==> src/rtl/reorder_buffer_pkg.sv <==
// Shared types and constants for the reorder buffer: CDB broadcast, ROB entry, tag helpers.
// Optional feature macro: ROB_ADDR_DISAMBIG_EN (see rob_store_scan).
package reorder_buffer_pkg;
    localparam int XLEN        = 32;
    localparam int ROB_SIZE    = 4;
    localparam int ROB_TAG_LEN = (ROB_SIZE > 1) ? $clog2(ROB_SIZE) : 1;

    localparam logic [4:0] ZERO_REG = 5'd0;
    localparam logic       TRUE     = 1'b1;
    localparam logic       FALSE    = 1'b0;

    typedef logic [ROB_TAG_LEN-1:0] rob_tag_t;

    typedef struct packed {
        logic            valid;
        rob_tag_t        rob_tag;
        logic [XLEN-1:0] value;
    } cdb_data_t;

    typedef struct packed {
        logic            valid;
        logic            wr_mem;
        logic [4:0]      dest_reg;
        logic [XLEN-1:0] dest_addr;
        logic [XLEN-1:0] value;
        logic            value_ready;
        logic            addr_ready;
        rob_tag_t        store_dep;
    } rob_entry_t;

    // Explicit wrap so a non-power-of-two ROB_SIZE still cycles correctly.
    function automatic rob_tag_t tag_inc(input rob_tag_t t);
        return (t == rob_tag_t'(ROB_SIZE - 1)) ? '0 : rob_tag_t'(t + 1'b1);
    endfunction
endpackage

==> src/rtl/reorder_buffer_if.sv <==
// Dispatch/CDB/commit-side signal bundle of the reorder buffer.
// master = core side driving requests, slave = the ROB itself.
interface reorder_buffer_if;
    import reorder_buffer_pkg::*;

    logic            alloc_enable;
    logic            alloc_wr_mem;
    logic [XLEN-1:0] alloc_value_in;
    rob_tag_t        alloc_store_dep;
    logic            alloc_value_in_valid;
    logic [4:0]      dest_reg;
    cdb_data_t       cdb_data;
    rob_tag_t        read_rob_tag;
    logic [XLEN-1:0] load_address;
    rob_tag_t        load_rob_tag;

    logic            full;
    rob_tag_t        alloc_slot;
    logic [XLEN-1:0] read_value;
    logic            pending_stores;
    rob_entry_t      head_entry;
    logic            head_ready;

    modport master (
        output alloc_enable, alloc_wr_mem, alloc_value_in, alloc_store_dep,
               alloc_value_in_valid, dest_reg, cdb_data, read_rob_tag,
               load_address, load_rob_tag,
        input  full, alloc_slot, read_value, pending_stores, head_entry, head_ready
    );

    modport slave (
        input  alloc_enable, alloc_wr_mem, alloc_value_in, alloc_store_dep,
               alloc_value_in_valid, dest_reg, cdb_data, read_rob_tag,
               load_address, load_rob_tag,
        output full, alloc_slot, read_value, pending_stores, head_entry, head_ready
    );
endinterface

==> src/rtl/reorder_buffer_store_scan.sv <==
// Age-ordered search for stores older than a load, walking from head up to the load's tag.
// ROB_ADDR_DISAMBIG_EN: ignore older stores whose known address differs from the load's.
module rob_store_scan
    import reorder_buffer_pkg::*;
(
    input  logic [ROB_SIZE-1:0] store_v_i,
    input  logic [ROB_SIZE-1:0] addr_rdy_i,
    input  logic [XLEN-1:0]     dest_addr_i [ROB_SIZE],
    input  rob_tag_t            head_i,
    input  rob_tag_t            load_tag_i,
    input  logic [XLEN-1:0]     load_addr_i,
    output logic                pending_o
);
    logic [ROB_SIZE-1:0] match;

`ifdef ROB_ADDR_DISAMBIG_EN
    always_comb begin
        for (int i = 0; i < ROB_SIZE; i++) begin
            match[i] = !addr_rdy_i[i] || (dest_addr_i[i] == load_addr_i);
        end
    end
`else
    logic unused_addr_info;
    assign match            = '1;
    assign unused_addr_info = ^{addr_rdy_i, load_addr_i, dest_addr_i[0], dest_addr_i[1],
                                dest_addr_i[2], dest_addr_i[3]};
`endif

    rob_tag_t idx;
    logic     in_range;

    always_comb begin
        pending_o = FALSE;
        in_range  = TRUE;
        idx       = head_i;
        for (int i = 0; i < ROB_SIZE; i++) begin
            if (idx == load_tag_i) in_range = FALSE;
            if (in_range && store_v_i[idx] && match[idx]) pending_o = TRUE;
            idx = tag_inc(idx);
        end
    end
endmodule

==> src/rtl/reorder_buffer.sv <==
// Circular reorder buffer: in-order allocation, CDB capture, store data forwarding, in-order commit.
// Build option ROB_ADDR_DISAMBIG_EN refines the pending-store query (see rob_store_scan).
module reorder_buffer
    import reorder_buffer_pkg::*;
(
    input  logic             clock_i,
    input  logic             reset_i,
    reorder_buffer_if.slave  bus
);
    rob_entry_t                entries_q [ROB_SIZE];
    rob_entry_t                entries_d [ROB_SIZE];
    rob_tag_t                  head_q, head_d, tail_q, tail_d;
    logic [ROB_TAG_LEN:0]      count_q, count_d;

    cdb_data_t  cdb;
    rob_entry_t head_e;
    logic       full, head_ready, alloc_fire;

    assign cdb        = bus.cdb_data;
    assign head_e     = entries_q[head_q];
    assign full       = (count_q == (ROB_TAG_LEN + 1)'(ROB_SIZE));
    assign head_ready = head_e.valid &
                        (head_e.wr_mem ? (head_e.addr_ready & head_e.value_ready) : head_e.value_ready);
    // A full ROB can still accept when the head retires on the same edge.
    assign alloc_fire = bus.alloc_enable & (!full | head_ready);

    assign bus.full       = full;
    assign bus.alloc_slot = tail_q;
    assign bus.read_value = entries_q[bus.read_rob_tag].value;
    assign bus.head_entry = head_e;
    assign bus.head_ready = head_ready;

    always_comb begin
        entries_d = entries_q;
        head_d    = head_q;
        tail_d    = tail_q;
        count_d   = count_q;

        if (head_ready) begin
            entries_d[head_q].valid = FALSE;
            head_d                  = tag_inc(head_q);
        end

        if (cdb.valid) begin
            for (int i = 0; i < ROB_SIZE; i++) begin
                if (entries_q[i].valid && entries_q[i].wr_mem && !entries_q[i].value_ready &&
                    entries_q[i].store_dep == cdb.rob_tag) begin
                    entries_d[i].value       = cdb.value;
                    entries_d[i].value_ready = TRUE;
                end
            end
            // For a store the broadcast result is its address, otherwise its value.
            if (entries_q[cdb.rob_tag].wr_mem) begin
                entries_d[cdb.rob_tag].dest_addr  = cdb.value;
                entries_d[cdb.rob_tag].addr_ready = TRUE;
            end else begin
                entries_d[cdb.rob_tag].value       = cdb.value;
                entries_d[cdb.rob_tag].value_ready = TRUE;
            end
        end

        // Allocation last: when full it reuses the slot the head just vacated.
        if (alloc_fire) begin
            entries_d[tail_q]           = '0;
            entries_d[tail_q].valid     = TRUE;
            entries_d[tail_q].wr_mem    = bus.alloc_wr_mem;
            entries_d[tail_q].dest_reg  = bus.dest_reg;
            entries_d[tail_q].store_dep = bus.alloc_store_dep;
            if (bus.alloc_wr_mem) begin
                if (bus.alloc_value_in_valid) begin
                    entries_d[tail_q].value       = bus.alloc_value_in;
                    entries_d[tail_q].value_ready = TRUE;
                end else if (cdb.valid && cdb.rob_tag == bus.alloc_store_dep) begin
                    entries_d[tail_q].value       = cdb.value;
                    entries_d[tail_q].value_ready = TRUE;
                end
            end
            tail_d = tag_inc(tail_q);
        end

        case ({alloc_fire, head_ready})
            2'b10:   count_d = count_q + 1'b1;
            2'b01:   count_d = count_q - 1'b1;
            default: count_d = count_q;
        endcase
    end

    always_ff @(posedge clock_i) begin
        if (reset_i) begin
            entries_q <= '{default: '0};
            head_q    <= '0;
            tail_q    <= '0;
            count_q   <= '0;
        end else begin
            entries_q <= entries_d;
            head_q    <= head_d;
            tail_q    <= tail_d;
            count_q   <= count_d;
        end
    end

    logic [ROB_SIZE-1:0] store_v, addr_rdy;
    logic [XLEN-1:0]     dest_addr [ROB_SIZE];

    always_comb begin
        for (int i = 0; i < ROB_SIZE; i++) begin
            store_v[i]   = entries_q[i].valid & entries_q[i].wr_mem;
            addr_rdy[i]  = entries_q[i].addr_ready;
            dest_addr[i] = entries_q[i].dest_addr;
        end
    end

    rob_store_scan u_scan (
        .store_v_i   (store_v),
        .addr_rdy_i  (addr_rdy),
        .dest_addr_i (dest_addr),
        .head_i      (head_q),
        .load_tag_i  (bus.load_rob_tag),
        .load_addr_i (bus.load_address),
        .pending_o   (bus.pending_stores)
    );
endmodule

==> src/flat_wrapper.sv <==
// flat-port wrapper written by rule: the top's interface ports become plain ports
module reorder_buffer_flat import reorder_buffer_pkg::*;
  (clock_i, reset_i, bus_alloc_enable, bus_alloc_wr_mem, bus_alloc_value_in, bus_alloc_store_dep, bus_alloc_value_in_valid, bus_dest_reg, bus_cdb_data, bus_read_rob_tag, bus_load_address, bus_load_rob_tag, bus_full, bus_alloc_slot, bus_read_value, bus_pending_stores, bus_head_entry, bus_head_ready);
  reorder_buffer_if bus_i ();
  input  logic clock_i;
  input  logic reset_i;
  input wire logic [$bits(bus_i.alloc_enable)-1:0] bus_alloc_enable;
  input wire logic [$bits(bus_i.alloc_wr_mem)-1:0] bus_alloc_wr_mem;
  input wire logic [$bits(bus_i.alloc_value_in)-1:0] bus_alloc_value_in;
  input wire logic [$bits(bus_i.alloc_store_dep)-1:0] bus_alloc_store_dep;
  input wire logic [$bits(bus_i.alloc_value_in_valid)-1:0] bus_alloc_value_in_valid;
  input wire logic [$bits(bus_i.dest_reg)-1:0] bus_dest_reg;
  input wire logic [$bits(bus_i.cdb_data)-1:0] bus_cdb_data;
  input wire logic [$bits(bus_i.read_rob_tag)-1:0] bus_read_rob_tag;
  input wire logic [$bits(bus_i.load_address)-1:0] bus_load_address;
  input wire logic [$bits(bus_i.load_rob_tag)-1:0] bus_load_rob_tag;
  output wire logic [$bits(bus_i.full)-1:0] bus_full;
  output wire logic [$bits(bus_i.alloc_slot)-1:0] bus_alloc_slot;
  output wire logic [$bits(bus_i.read_value)-1:0] bus_read_value;
  output wire logic [$bits(bus_i.pending_stores)-1:0] bus_pending_stores;
  output wire logic [$bits(bus_i.head_entry)-1:0] bus_head_entry;
  output wire logic [$bits(bus_i.head_ready)-1:0] bus_head_ready;
  assign bus_i.alloc_enable = bus_alloc_enable;
  assign bus_i.alloc_wr_mem = bus_alloc_wr_mem;
  assign bus_i.alloc_value_in = bus_alloc_value_in;
  assign bus_i.alloc_store_dep = bus_alloc_store_dep;
  assign bus_i.alloc_value_in_valid = bus_alloc_value_in_valid;
  assign bus_i.dest_reg = bus_dest_reg;
  assign bus_i.cdb_data = bus_cdb_data;
  assign bus_i.read_rob_tag = bus_read_rob_tag;
  assign bus_i.load_address = bus_load_address;
  assign bus_i.load_rob_tag = bus_load_rob_tag;
  assign bus_full = bus_i.full;
  assign bus_alloc_slot = bus_i.alloc_slot;
  assign bus_read_value = bus_i.read_value;
  assign bus_pending_stores = bus_i.pending_stores;
  assign bus_head_entry = bus_i.head_entry;
  assign bus_head_ready = bus_i.head_ready;
  reorder_buffer u_core (.clock_i(clock_i), .reset_i(reset_i), .bus(bus_i));
endmodule
==> config.mk <==
export PLATFORM = asap7
export DESIGN_NAME = reorder_buffer_flat
export DESIGN_NICKNAME = d
export VERILOG_FILES = /design/src/rtl/reorder_buffer_pkg.sv /design/src/rtl/reorder_buffer_if.sv /design/src/rtl/reorder_buffer_store_scan.sv /design/src/rtl/reorder_buffer.sv /design/src/flat_wrapper.sv
export SDC_FILE = /design/constraint.sdc
export NUM_CORES = 1
export LEC_CHECK = 0
export BUFFER_PORTS_ARGS = -buffer_cell BUFx2_ASAP7_75t_R
export CAP_MARGIN = 20
export CORE_ASPECT_RATIO = 0.8
export CORE_MARGIN = 1
export CORE_UTILIZATION = 55
export CORNER = WC
export DETAILED_ROUTE_END_ITERATION = 7
export HOLD_SLACK_MARGIN = 10.0
export PLACE_DENSITY = 0.77
export SLEW_MARGIN = 20
export SYNTH_ARGS = -nofsm -noshare
export SYNTH_HDL_FRONTEND = slang
export SYNTH_SLANG_ARGS = --single-unit
==> constraint.sdc <==
# times in ps, capacitances in fF
create_clock -name clock_i -period 666 [get_ports clock_i]
set_input_delay 66.6 -clock clock_i [delete_from_list [all_inputs] [get_ports clock_i]]
set_output_delay 66.6 -clock clock_i [all_outputs]
set_load 1 [all_outputs]
==> reports/metrics.yaml, run 1 <==
async_flop_share_pct: 0
setup_viol: 0
m4_length_um: 1090
totalWireLength_um: 7090
syn-num-nets: 2589
p_leak_nw: 4070
grt_pass1_vias: 19700
multiInputGateArea_um2: 156
synth.yosys.seq_area_share_pct: 31.4
synthSimpleGateAreaFrac_pct: 20.9
die_w_um: 27.4
maxSlewHeadroom_pct: 22.8
nNetsFinal: 2477
drcViolationCount: 0
synth_adder_area_share_pct: 0
worstPathArrival_ps: 577
hold_viol: 0
num_vias: 22200
numCtsBuffers: 19
synth.top_cells.by_count: "AO21x1, BUFx2, NAND2x1"
yosys.area.top_type: "DFFHQNx1"
fin_tns_setup_ps: 0
path_cells: "BUFx6f -> INVx4 -> BUFx5 -> OAI21x1 -> AO21x1 -> BUFx2"
worstSetupPathType: "register to output port"
cts_sinks: 307
worstReg2RegStart: "u_core.head_q[0]$_SDFFE_PP0P_"
power_density_mw_per_mm2: 3430
critPathLaunchType: "register"
min_to: "u_core.entries_q[165]$_SDFF_PP0_"
area_growth_pct: 1.53
clk_path_buf_depth: 3
hold_path.class: "primary input to register"
ios: 227
cp_slowest_cell: "DFFHQNx3"
fin_skew_ps: 14.8
fillerInstances: 2705
ys.flop_type: "DFFHQNx1"
rows: 75
placement.io_buffers: 194
syn_area_um2: 285
synth_xor_area_share_pct: 0.568
h-tree-depth: 1
synth.most_common_cell: "AO21x1"
die-area_um2: 614
ff_latch_area_um2: 89.6
core_area_um2: 514
r2r-end: "u_core.entries_q[23]$_SDFF_PP0_"
drt-initial-drc-count: 457
start_util_pct: 55.4
wl_m2_um: 2380
fmax_ghz: 1.55
wl_per_cell_um: 2.77
grt_overflow: 0
avgSynthCellArea_um2: 0.115
dr.pass1.iters: 4
period_needed_ps: 644
final.setup.worst_slack_ps: 22.2
m3_length_um: 3430
fin_crit_sh_pct: 96.7
crit_fanout: 38
synth_comb_area_leader: "compound AO/OA/AOI/OAI gates"
synth_warnings: 1
netlist_instances: 2474
power_uw: 993
drv_slew: 0
drive_gt1_share_pct: 34.9
grt_pass1_wl_um: 10700
worstRegToRegCells: 8
die_y_um: 22.4
timing.critical_path.to_type: "output port"
synth_compound_area_share_pct: 33.3
ir_worst_vdd_uv: 1540
reg2reg_setup_slack_ps: 32
cts.reportedPaths.clkPinSlew_ps: 24
avgViaCountPerCell: 8.68
diodes: 0
dpl.hpwl_um: 4550
routabilityCongestion: 0.584
clock_latency_ps: 131
synth.top_cell.area_share_pct: 31.4
worst_pin_slew_ps: 247
outcome: "finished clean"
required_ps: 599
grt_max_degree: 84
cts_tree: "done"
synth_area_leaders: "DFFHQNx1, OA211x2, AO21x1"
cap_violations: 0
yosysUniqueCellTypes: 34
hold_depth: 3
cpPeakStageDelay_ps: 143
antenna_left: 0
grt.total_usage_pct: 13.4
crit_buf_inv: 4
dp_slack_ps: 29.2
min_from: "bus_alloc_value_in[11]"
critical_path.top_delay_family: "buffers and inverters"
clockRootBuffer: "BUFx8"
ys_ff_latch: 307
rsz0062_at_grt: "no"
## cell families (layout without fill, tap and decap cells)
group / after synthesis / count (layout)
AOI/OAI and AO/OA: 905 / 905
and+or+nand+nor: 678 / 678
buffers and inverters: 574 / 475
DFF: 307 / 307
xor gates and xnor gates: 10 / 10
## layout by cell type (no fill, tap or decap), types with 10 or more instances in the layout
cell type,synthesis,layout
AO21x1,398,397
NAND2x1,318,318
DFFHQNx1,307,305
OA211x2,299,299
BUFx2,370,267
NOR2x1,167,167
INVx1,131,128
AO32x1,94,94
OR2x2,69,69
AND3x1,50,50
OA21x2,44,44
AND2x2,43,43
OAI21x1,40,40
BUFx16f,0,16
BUFx5,0,13
BUFx3,63,13
BUFx6f,5,13
AND4x1,11,11
OR4x1,10,10
## metal layers
layer	share of wire (%)	track usage [%]
M6	0	0
M7	0.014	0
M4	15	3.85
M5	2.7	2.32
M2	34	31.2
M3	48	27.5
## timing repair
action                                 in CTS  in global routing
endpoints found under the hold margin     105                 27
hold buffers                               34                 13
setup endpoints to repair                  17                  5
setup buffers                               1                  3
resized for setup                           1                  2
## final cells by class
type	instances	area share, %
Clock buffer	30	2.52
Clock inverter	4	0.212
Inverter	134	2.07
Multi-Input combinational cell	1593	54.0
Sequential cell	307	31.0
Tap cell	188	1.89
Timing Repair Buffer	307	8.38
## worst max-delay path by stage
stage | startpoint | end | slack (ps) | depth (start not counted)
global route | u_core.head_q[1]$_SDFFE_PP0P_ | bus_head_entry[40] | 4 | 5
finish | u_core.head_q[0]$_SDFFE_PP0P_ | bus_head_entry[64] | 22 | 6
floorplan | u_core.head_q[0]$_SDFFE_PP0P_ | u_core.dest_addr[24]$_SDFF_PP0_ | 134 | 9
global placement | u_core.head_q[0]$_SDFFE_PP0P_ | u_core.entries_q[173]$_SDFF_PP0_ | 36 | 7
detailed placement | u_core.head_q[0]$_SDFFE_PP0P_ | u_core.entries_q[17]$_SDFF_PP0_ | 29 | 7
CTS | u_core.head_q[0]$_SDFFE_PP0P_ | bus_pending_stores | 7 | 6
## flip-flops by register name, indices dropped and copies added (netlist names)
register and count:
u_core.entries_q 168, u_core.addr_rdy 4, u_core.count_q 3, u_core.head_q 2
u_core.dest_addr 128, u_core.bus.alloc_slot 2
## power by group
group	switching, mW	internal, mW
Combinational	0.0977	0.0872
Sequential	0.0156	0.453
Clock	0.155	0.180
Total	0.269	0.720
## worst reg2reg max path, stage delays in order (launching register included)
cell and delay (ps):
DFFHQNx3 143, BUFx6f 47, INVx4 25, AO211x2 54, AO211x2 57, AO21x2 78, AND5x1 76, BUFx3 77
AO21x1 52
## through the flow
stage	area [µm²]	hold WS, ps	cells	utilization [%]
finish	289	11.0	2563	56.3
global route	289	10.6	2563	56.3
floorplan	285	99.1	2474	-
CTS	288	10.3	2545	56.0
detailed placement	277	103	2476	53.9
global placement	277	101	2476	53.9
Note: power is estimated with default switching activity, not from simulation.
==> run 2: changes to the inputs <==
SETUP_SLACK_MARGIN = 50.0   (was unset)
==> run 2 against run 1 <==
  * Power grew 0.21%
  * Maximum frequency grew 3.3%
  * Non-clock buffer count grew 6
  * Sequential share of layout area shrank 0.12 points
  * Clock power is essentially flat
  * Clock skew shrank 0.44 ps
  * Register-to-register slack gained 27 ps
  * Setup slack gained 21 ps
  * Final cell count grew 0.23%
  * Global-route usage is essentially flat
  * Largest power group unchanged
==> reports/metrics.yaml, run 2 (same netlist as run 1, synthesis figures left out) <==
dp.cells: 2476  # unchanged
crit_fanout: 20  # was 38
hold_viol: 0  # unchanged
top_register: "u_core.entries_q"  # unchanged
nNetsFinal: 2483  # was 2477
rows: 75  # unchanged
core_area_um2: 514  # unchanged
power_uw: 995  # was 993 µW
ios: 227  # unchanged
placement.io_buffers: 194  # unchanged
fin_crit_sh_pct: 93.6  # was 96.7%
period_needed_ps: 623  # was 644 ps
hold_path.class: "primary input to register"  # unchanged
cap_violations: 0  # unchanged
grt_overflow: 0  # unchanged
clk_path_buf_depth: 3  # unchanged
outcome: "finished clean"  # unchanged
drive_gt1_share_pct: 35.3  # was 34.9%
fin_area_um2: 290  # was 289 µm²
fin_skew_ps: 14.3  # was 14.8 ps
h-tree-depth: 1  # unchanged
critPathLaunchType: "register"  # unchanged
drt-initial-drc-count: 504  # was 457
grt_pass1_wl_um: 10700  # about the same
ir_worst_vdd_uv: 1550  # was 1540 µV
worstRegToRegCells: 9  # was 8
timing.critical_path.to_type: "output port"  # unchanged
fin_hold_ws_ps: 11.2  # was 11.0 ps
clockRootBuffer: "BUFx8"  # unchanged
grt_pass1_vias: 19700  # about the same
fmax_ghz: 1.60  # was 1.55 GHz
setup_viol: 0  # unchanged
area_growth_pct: 1.92  # was 1.53%
p_leak_nw: 4100  # was 4070 nW
place_area_um2: 277  # unchanged
cts.reportedPaths.clkPinSlew_ps: 24  # about the same
power_density_mw_per_mm2: 3420  # was 3430 mW/mm²
grt_max_degree: 84  # unchanged
worstSetupPathType: "register to output port"  # unchanged
numCtsBuffers: 19  # unchanged
final_cells: 2569  # was 2563
drv_slew: 0  # unchanged
worst_pin_slew_ps: 249  # was 247 ps
worstReg2RegStart: "u_core.head_q[0]$_SDFFE_PP0P_"  # unchanged
maxSlewHeadroom_pct: 22.1  # was 22.8%
avgViaCountPerCell: 8.62  # was 8.68
dr.pass1.iters: 4  # unchanged
routabilityCongestion: 0.584  # unchanged
diodes: 0  # unchanged
largest_reg_flops: 168  # unchanged
min_to: "u_core.entries_q[165]$_SDFF_PP0_"  # unchanged
worstPathArrival_ps: 556  # was 577 ps
start_util_pct: 55.4  # unchanged
hold_depth: 3  # unchanged
r2r-end: "u_core.entries_q[173]$_SDFF_PP0_"  # was u_core.entries_q[23]$_SDFF_PP0_
fin_tns_setup_ps: 0  # unchanged
clock_latency_ps: 130  # was 131 ps
antenna_left: 0  # unchanged
reg2reg_setup_slack_ps: 59  # was 32 ps
cts_tree: "done"  # unchanged
rsz0062_at_grt: "yes"  # was no
die_w_um: 27.4  # unchanged
min_from: "bus_alloc_value_in[11]"  # unchanged
drcViolationCount: 0  # unchanged
wl_per_cell_um: 2.76  # was 2.77 µm
grt.total_usage_pct: 13.4  # about the same
final_cell_mix: "AO21x1, NAND2x1, DFFHQNx1"  # unchanged
required_ps: 599  # about the same
num_vias: 22200  # about the same
dpl.hpwl_um: 4550  # unchanged
final_common_cell: "AO21x1"  # unchanged
die_y_um: 22.4  # unchanged
cts_sinks: 307  # unchanged
totalWireLength_um: 7100  # was 7090 µm
die-area_um2: 614  # unchanged
==> run 2: cell types whose count changed in the layout (fill, tap and decap cells not counted), moves of 2 or more <==
cell / previous run / this run
BUFx6f: 13 / 16
NAND2x1: 318 / 315
BUFx2: 267 / 269
BUFx3: 13 / 11
NAND2x2: 0 / 3
BUFx4f: 8 / 10
==> run 2: worst max path at each step <==
stage                                       start                               end  cells past startpoint
floorplan           u_core.head_q[0]$_SDFFE_PP0P_   u_core.dest_addr[24]$_SDFF_PP0_                      9
global placement    u_core.head_q[0]$_SDFFE_PP0P_  u_core.entries_q[173]$_SDFF_PP0_                      7
detailed placement  u_core.head_q[0]$_SDFFE_PP0P_   u_core.entries_q[17]$_SDFF_PP0_                      7
CTS                 u_core.head_q[0]$_SDFFE_PP0P_                bus_pending_stores                      7
global route        u_core.head_q[0]$_SDFFE_PP0P_                bus_pending_stores                      7
finish              u_core.head_q[0]$_SDFFE_PP0P_                bus_pending_stores                      7
==> run 2: critical path, stage by stage, from the launching register on <==
cell,delay (ps)
DFFHQNx3,138
BUFx6f,57
NOR2x1,32
XNOR2x2,63
AND2x2,32
OR3x1,43
OA21x2,28
BUFx2,31
==> run 2: through the flow <==
stage	worst slack [ps]	util (%)
after floorplan	134	-
after global placement	35.5	53.9
after detailed placement	29.2	53.9
after CTS	34.9	56.2
after global routing	26.9	56.5
final	42.9	56.5
==> run 2: where the power goes <==
part / switching, mW / leakage, nW / internal, mW
combinational: 0.0982 / 3150 / 0.0884
clock: 0.156 / 161 / 0.180
sequential: 0.0156 / 793 / 0.453
total: 0.270 / 4100 / 0.721
==> run 2: what timing repair did <==
item,4_1_cts,5_1_grt
pin swaps,3,1
gates resized for setup,9,18
setup endpoints to repair,234,197
setup buffers,10,0
hold buffers,34,13
gates cloned,0,0
endpoints found under the hold margin,105,27
==> run 2: layout make-up <==
cell class | instances | area, µm²
clock inverters | 4 | 0.612
fillers | 2705 | 223
well taps | 188 | 5.48
repair buffers | 313 | 25.2
multi-input cells | 1593 | 156
inverters | 134 | 5.99
flip-flops and latches | 307 | 89.6
clock buffers | 30 | 7.30
==> run 2: per-layer routing <==
metal  track usage [%]  routed length, µm  vias up
M5                2.27                183        4
M6                   0                  2        2
M3                27.6               3450     1874
M7                   0                  1        -
M2                31.4               2370    11900
M1                   -                  -     8164
M4                3.75               1090      225
==> run 3: changes to the inputs <==
==> constraint.sdc (replaced) <==
# times in ps, capacitances in fF
create_clock -name clock_i -period 666 [get_ports clock_i]
set_input_delay 33.3 -clock clock_i [delete_from_list [all_inputs] [get_ports clock_i]]
set_output_delay 33.3 -clock clock_i [all_outputs]
set_load 1 [all_outputs]
==> run 3 against run 2 <==
  * First-iteration DRC count up 8.5%
  * Non-clock buffer count up 125
  * Global-route usage up 0.28 points
  * Critical path type is now register to register
  * Largest cell class unchanged
==> reports/metrics.yaml, run 3 (same netlist as run 1, synthesis figures left out) <==
outcome: "finished clean"  # unchanged
power_density_mw_per_mm2: 3340  # was 3420 mW/mm²
fin_hold_ws_ps: 11.3  # was 11.2 ps
critPathLaunchType: "register"  # unchanged
die_y_um: 22.4  # unchanged
placement.io_buffers: 194  # unchanged
final_cell_mix: "AO21x1, BUFx2, NAND2x1"  # was AO21x1, NAND2x1, DFFHQNx1
ir_worst_vdd_uv: 1550  # about the same
wl_m2_um: 2500  # was 2370 µm
grt_pass1_wl_um: 10900  # was 10700 µm
drcViolationCount: 0  # unchanged
numCtsBuffers: 19  # unchanged
worstRegToRegCells: 7  # was 9
drv_slew: 0  # unchanged
hold_viol: 0  # unchanged
crit_buf_inv: 3  # was 2
required_ps: 772  # was 599 ps
cap_violations: 0  # unchanged
maxSlewHeadroom_pct: 22.7  # was 22.1%
timing.critical_path.to_type: "register"  # was output port
worst_pin_slew_ps: 247  # was 249 ps
cpPeakStageDelay_ps: 126  # was 138 ps
diodes: 0  # unchanged
path_cells: "BUFx6f -> INVx4 -> AO211x2 -> AO22x1 -> OA31x2 -> BUFx3 -> AO32x1"  # was BUFx6f -> NOR2x1 -> XNOR2x2 -> AND2x2 -> OR3x1 -> OA21x2 -> BUFx2
routabilityCongestion: 0.587  # was 0.584
fin_skew_ps: 14.2  # was 14.3 ps
worstPathArrival_ps: 714  # was 556 ps
cp_slowest_cell: "DFFHQNx3"  # unchanged
setup_viol: 0  # unchanged
cts.reportedPaths.clkPinSlew_ps: 24  # about the same
antenna_left: 0  # unchanged
dp.cells: 2468  # was 2476
final_common_cell: "AO21x1"  # unchanged
num_vias: 23100  # was 22200
crit_fanout: 21  # was 20
nNetsFinal: 2608  # was 2483
drt-initial-drc-count: 547  # was 504
h-tree-depth: 1  # unchanged
fin_tns_setup_ps: 0  # unchanged
grt_pass1_vias: 20200  # was 19700
m4_length_um: 1190  # was 1090 µm
cts_sinks: 307  # unchanged
drive_gt1_share_pct: 38.2  # was 35.3%
area_growth_pct: 5.33  # was 1.92%
core_area_um2: 514  # unchanged
grt.total_usage_pct: 13.7  # was 13.4%
grt_overflow: 0  # unchanged
critical_path.top_delay_family: "compound AO/OA/AOI/OAI gates"  # was flip-flops
worstReg2RegStart: "u_core.head_q[0]$_SDFFE_PP0P_"  # unchanged
period_needed_ps: 608  # was 623 ps
p_leak_nw: 4250  # was 4100 nW
clock_latency_ps: 131  # was 130 ps
cp_num_cells: 7  # unchanged
dr.pass1.iters: 4  # unchanged
m3_length_um: 3510  # was 3450 µm
dpl.hpwl_um: 4470  # was 4550 µm
clockRootBuffer: "BUFx8"  # unchanged
largest_reg_flops: 168  # unchanged
totalWireLength_um: 7410  # was 7100 µm
grt_max_degree: 105  # was 84
min_from: "bus_cdb_data[21]"  # was bus_alloc_value_in[11]
avgViaCountPerCell: 8.57  # was 8.62
rsz0062_at_grt: "yes"  # unchanged
wl_per_cell_um: 2.75  # was 2.76 µm
clk_path_buf_depth: 3  # unchanged
cts_tree: "done"  # unchanged
hold_path.class: "primary input to register"  # unchanged
start_util_pct: 55.4  # unchanged
die_w_um: 27.4  # unchanged
rows: 75  # unchanged
highest_layer: "M6"  # was M7
final_cells: 2691  # was 2569
hold_depth: 4  # was 3
ios: 227  # unchanged
fin_crit_sh_pct: 91.3  # was 93.6%
die-area_um2: 614  # unchanged
worstSetupPathType: "register to register"  # was register to output port
crit_path_start: "u_core.head_q[0]$_SDFFE_PP0P_"  # unchanged
fmax_ghz: 1.64  # was 1.60 GHz
top_register: "u_core.entries_q"  # unchanged
==> run 3: worst register-to-register path: stages (launching register included) <==
cell and delay [ps]:
DFFHQNx3 126, BUFx6f 46, INVx4 28, AO211x2 55, AO22x1 87, OA31x2 104, BUFx3 79, AO32x1 59
==> run 3: per-stage QoR <==
step           utilization, %  instance area [µm²]  setup slack [ps]  power (mW)
2_1_floorplan               -                  285               134       0.633
3_3_place_gp             53.8                  277              26.7       0.661
3_5_place_dp             53.8                  277              21.6       0.663
4_1_cts                  57.9                  297              43.8       0.994
5_1_grt                  58.4                  300              48.6        1.02
6_report                 58.4                  300              58.0        1.00
==> run 3: final timing paths <==
check | end | slack (ps)
hold reg to reg | u_core.addr_rdy[3]$_SDFF_PP0_ | 107
setup reg to reg | u_core.entries_q[170]$_SDFF_PP0_ | 58
setup / recovery | u_core.entries_q[170]$_SDFF_PP0_ | 58
hold / removal | u_core.entries_q[250]$_SDFF_PP0_ | 11
==> run 3: area by class of cell <==
type | instances | area (µm²)
tap | 188 | 5.48
clock inverter | 3 | 0.627
multi-input combinational | 1593 | 156
clock buffer | 28 | 7.06
sequential | 307 | 89.6
timing repair buffer | 438 | 35.3
fill | 2712 | 214
inverter | 134 | 5.99
==> run 3: what timing repair did <==
action / in CTS / in global routing
pin swaps: 0 / 1
setup buffers: 3 / 3
gates resized for setup: 14 / 14
hold endpoints to repair: 292 / 8
hold buffers: 172 / 8
setup endpoints to repair: 18 / 108
gates cloned: 0 / 4
==> run 3: where the power goes <==
group | internal, mW | leakage, nW | switching, mW | total [mW]
sequential | 0.453 | 793 | 0.0154 | 0.469
combinational | 0.0968 | 3300 | 0.103 | 0.203
clock | 0.175 | 157 | 0.155 | 0.330
total | 0.725 | 4250 | 0.273 | 1.00
==> run 3: metal layers <==
metal,up-vias,global-route usage [%]
M1,8412,-
M2,12300,33.1
M4,240,3.71
M6,0,0
M3,2065,27.4
M7,-,0
M5,7,2.34
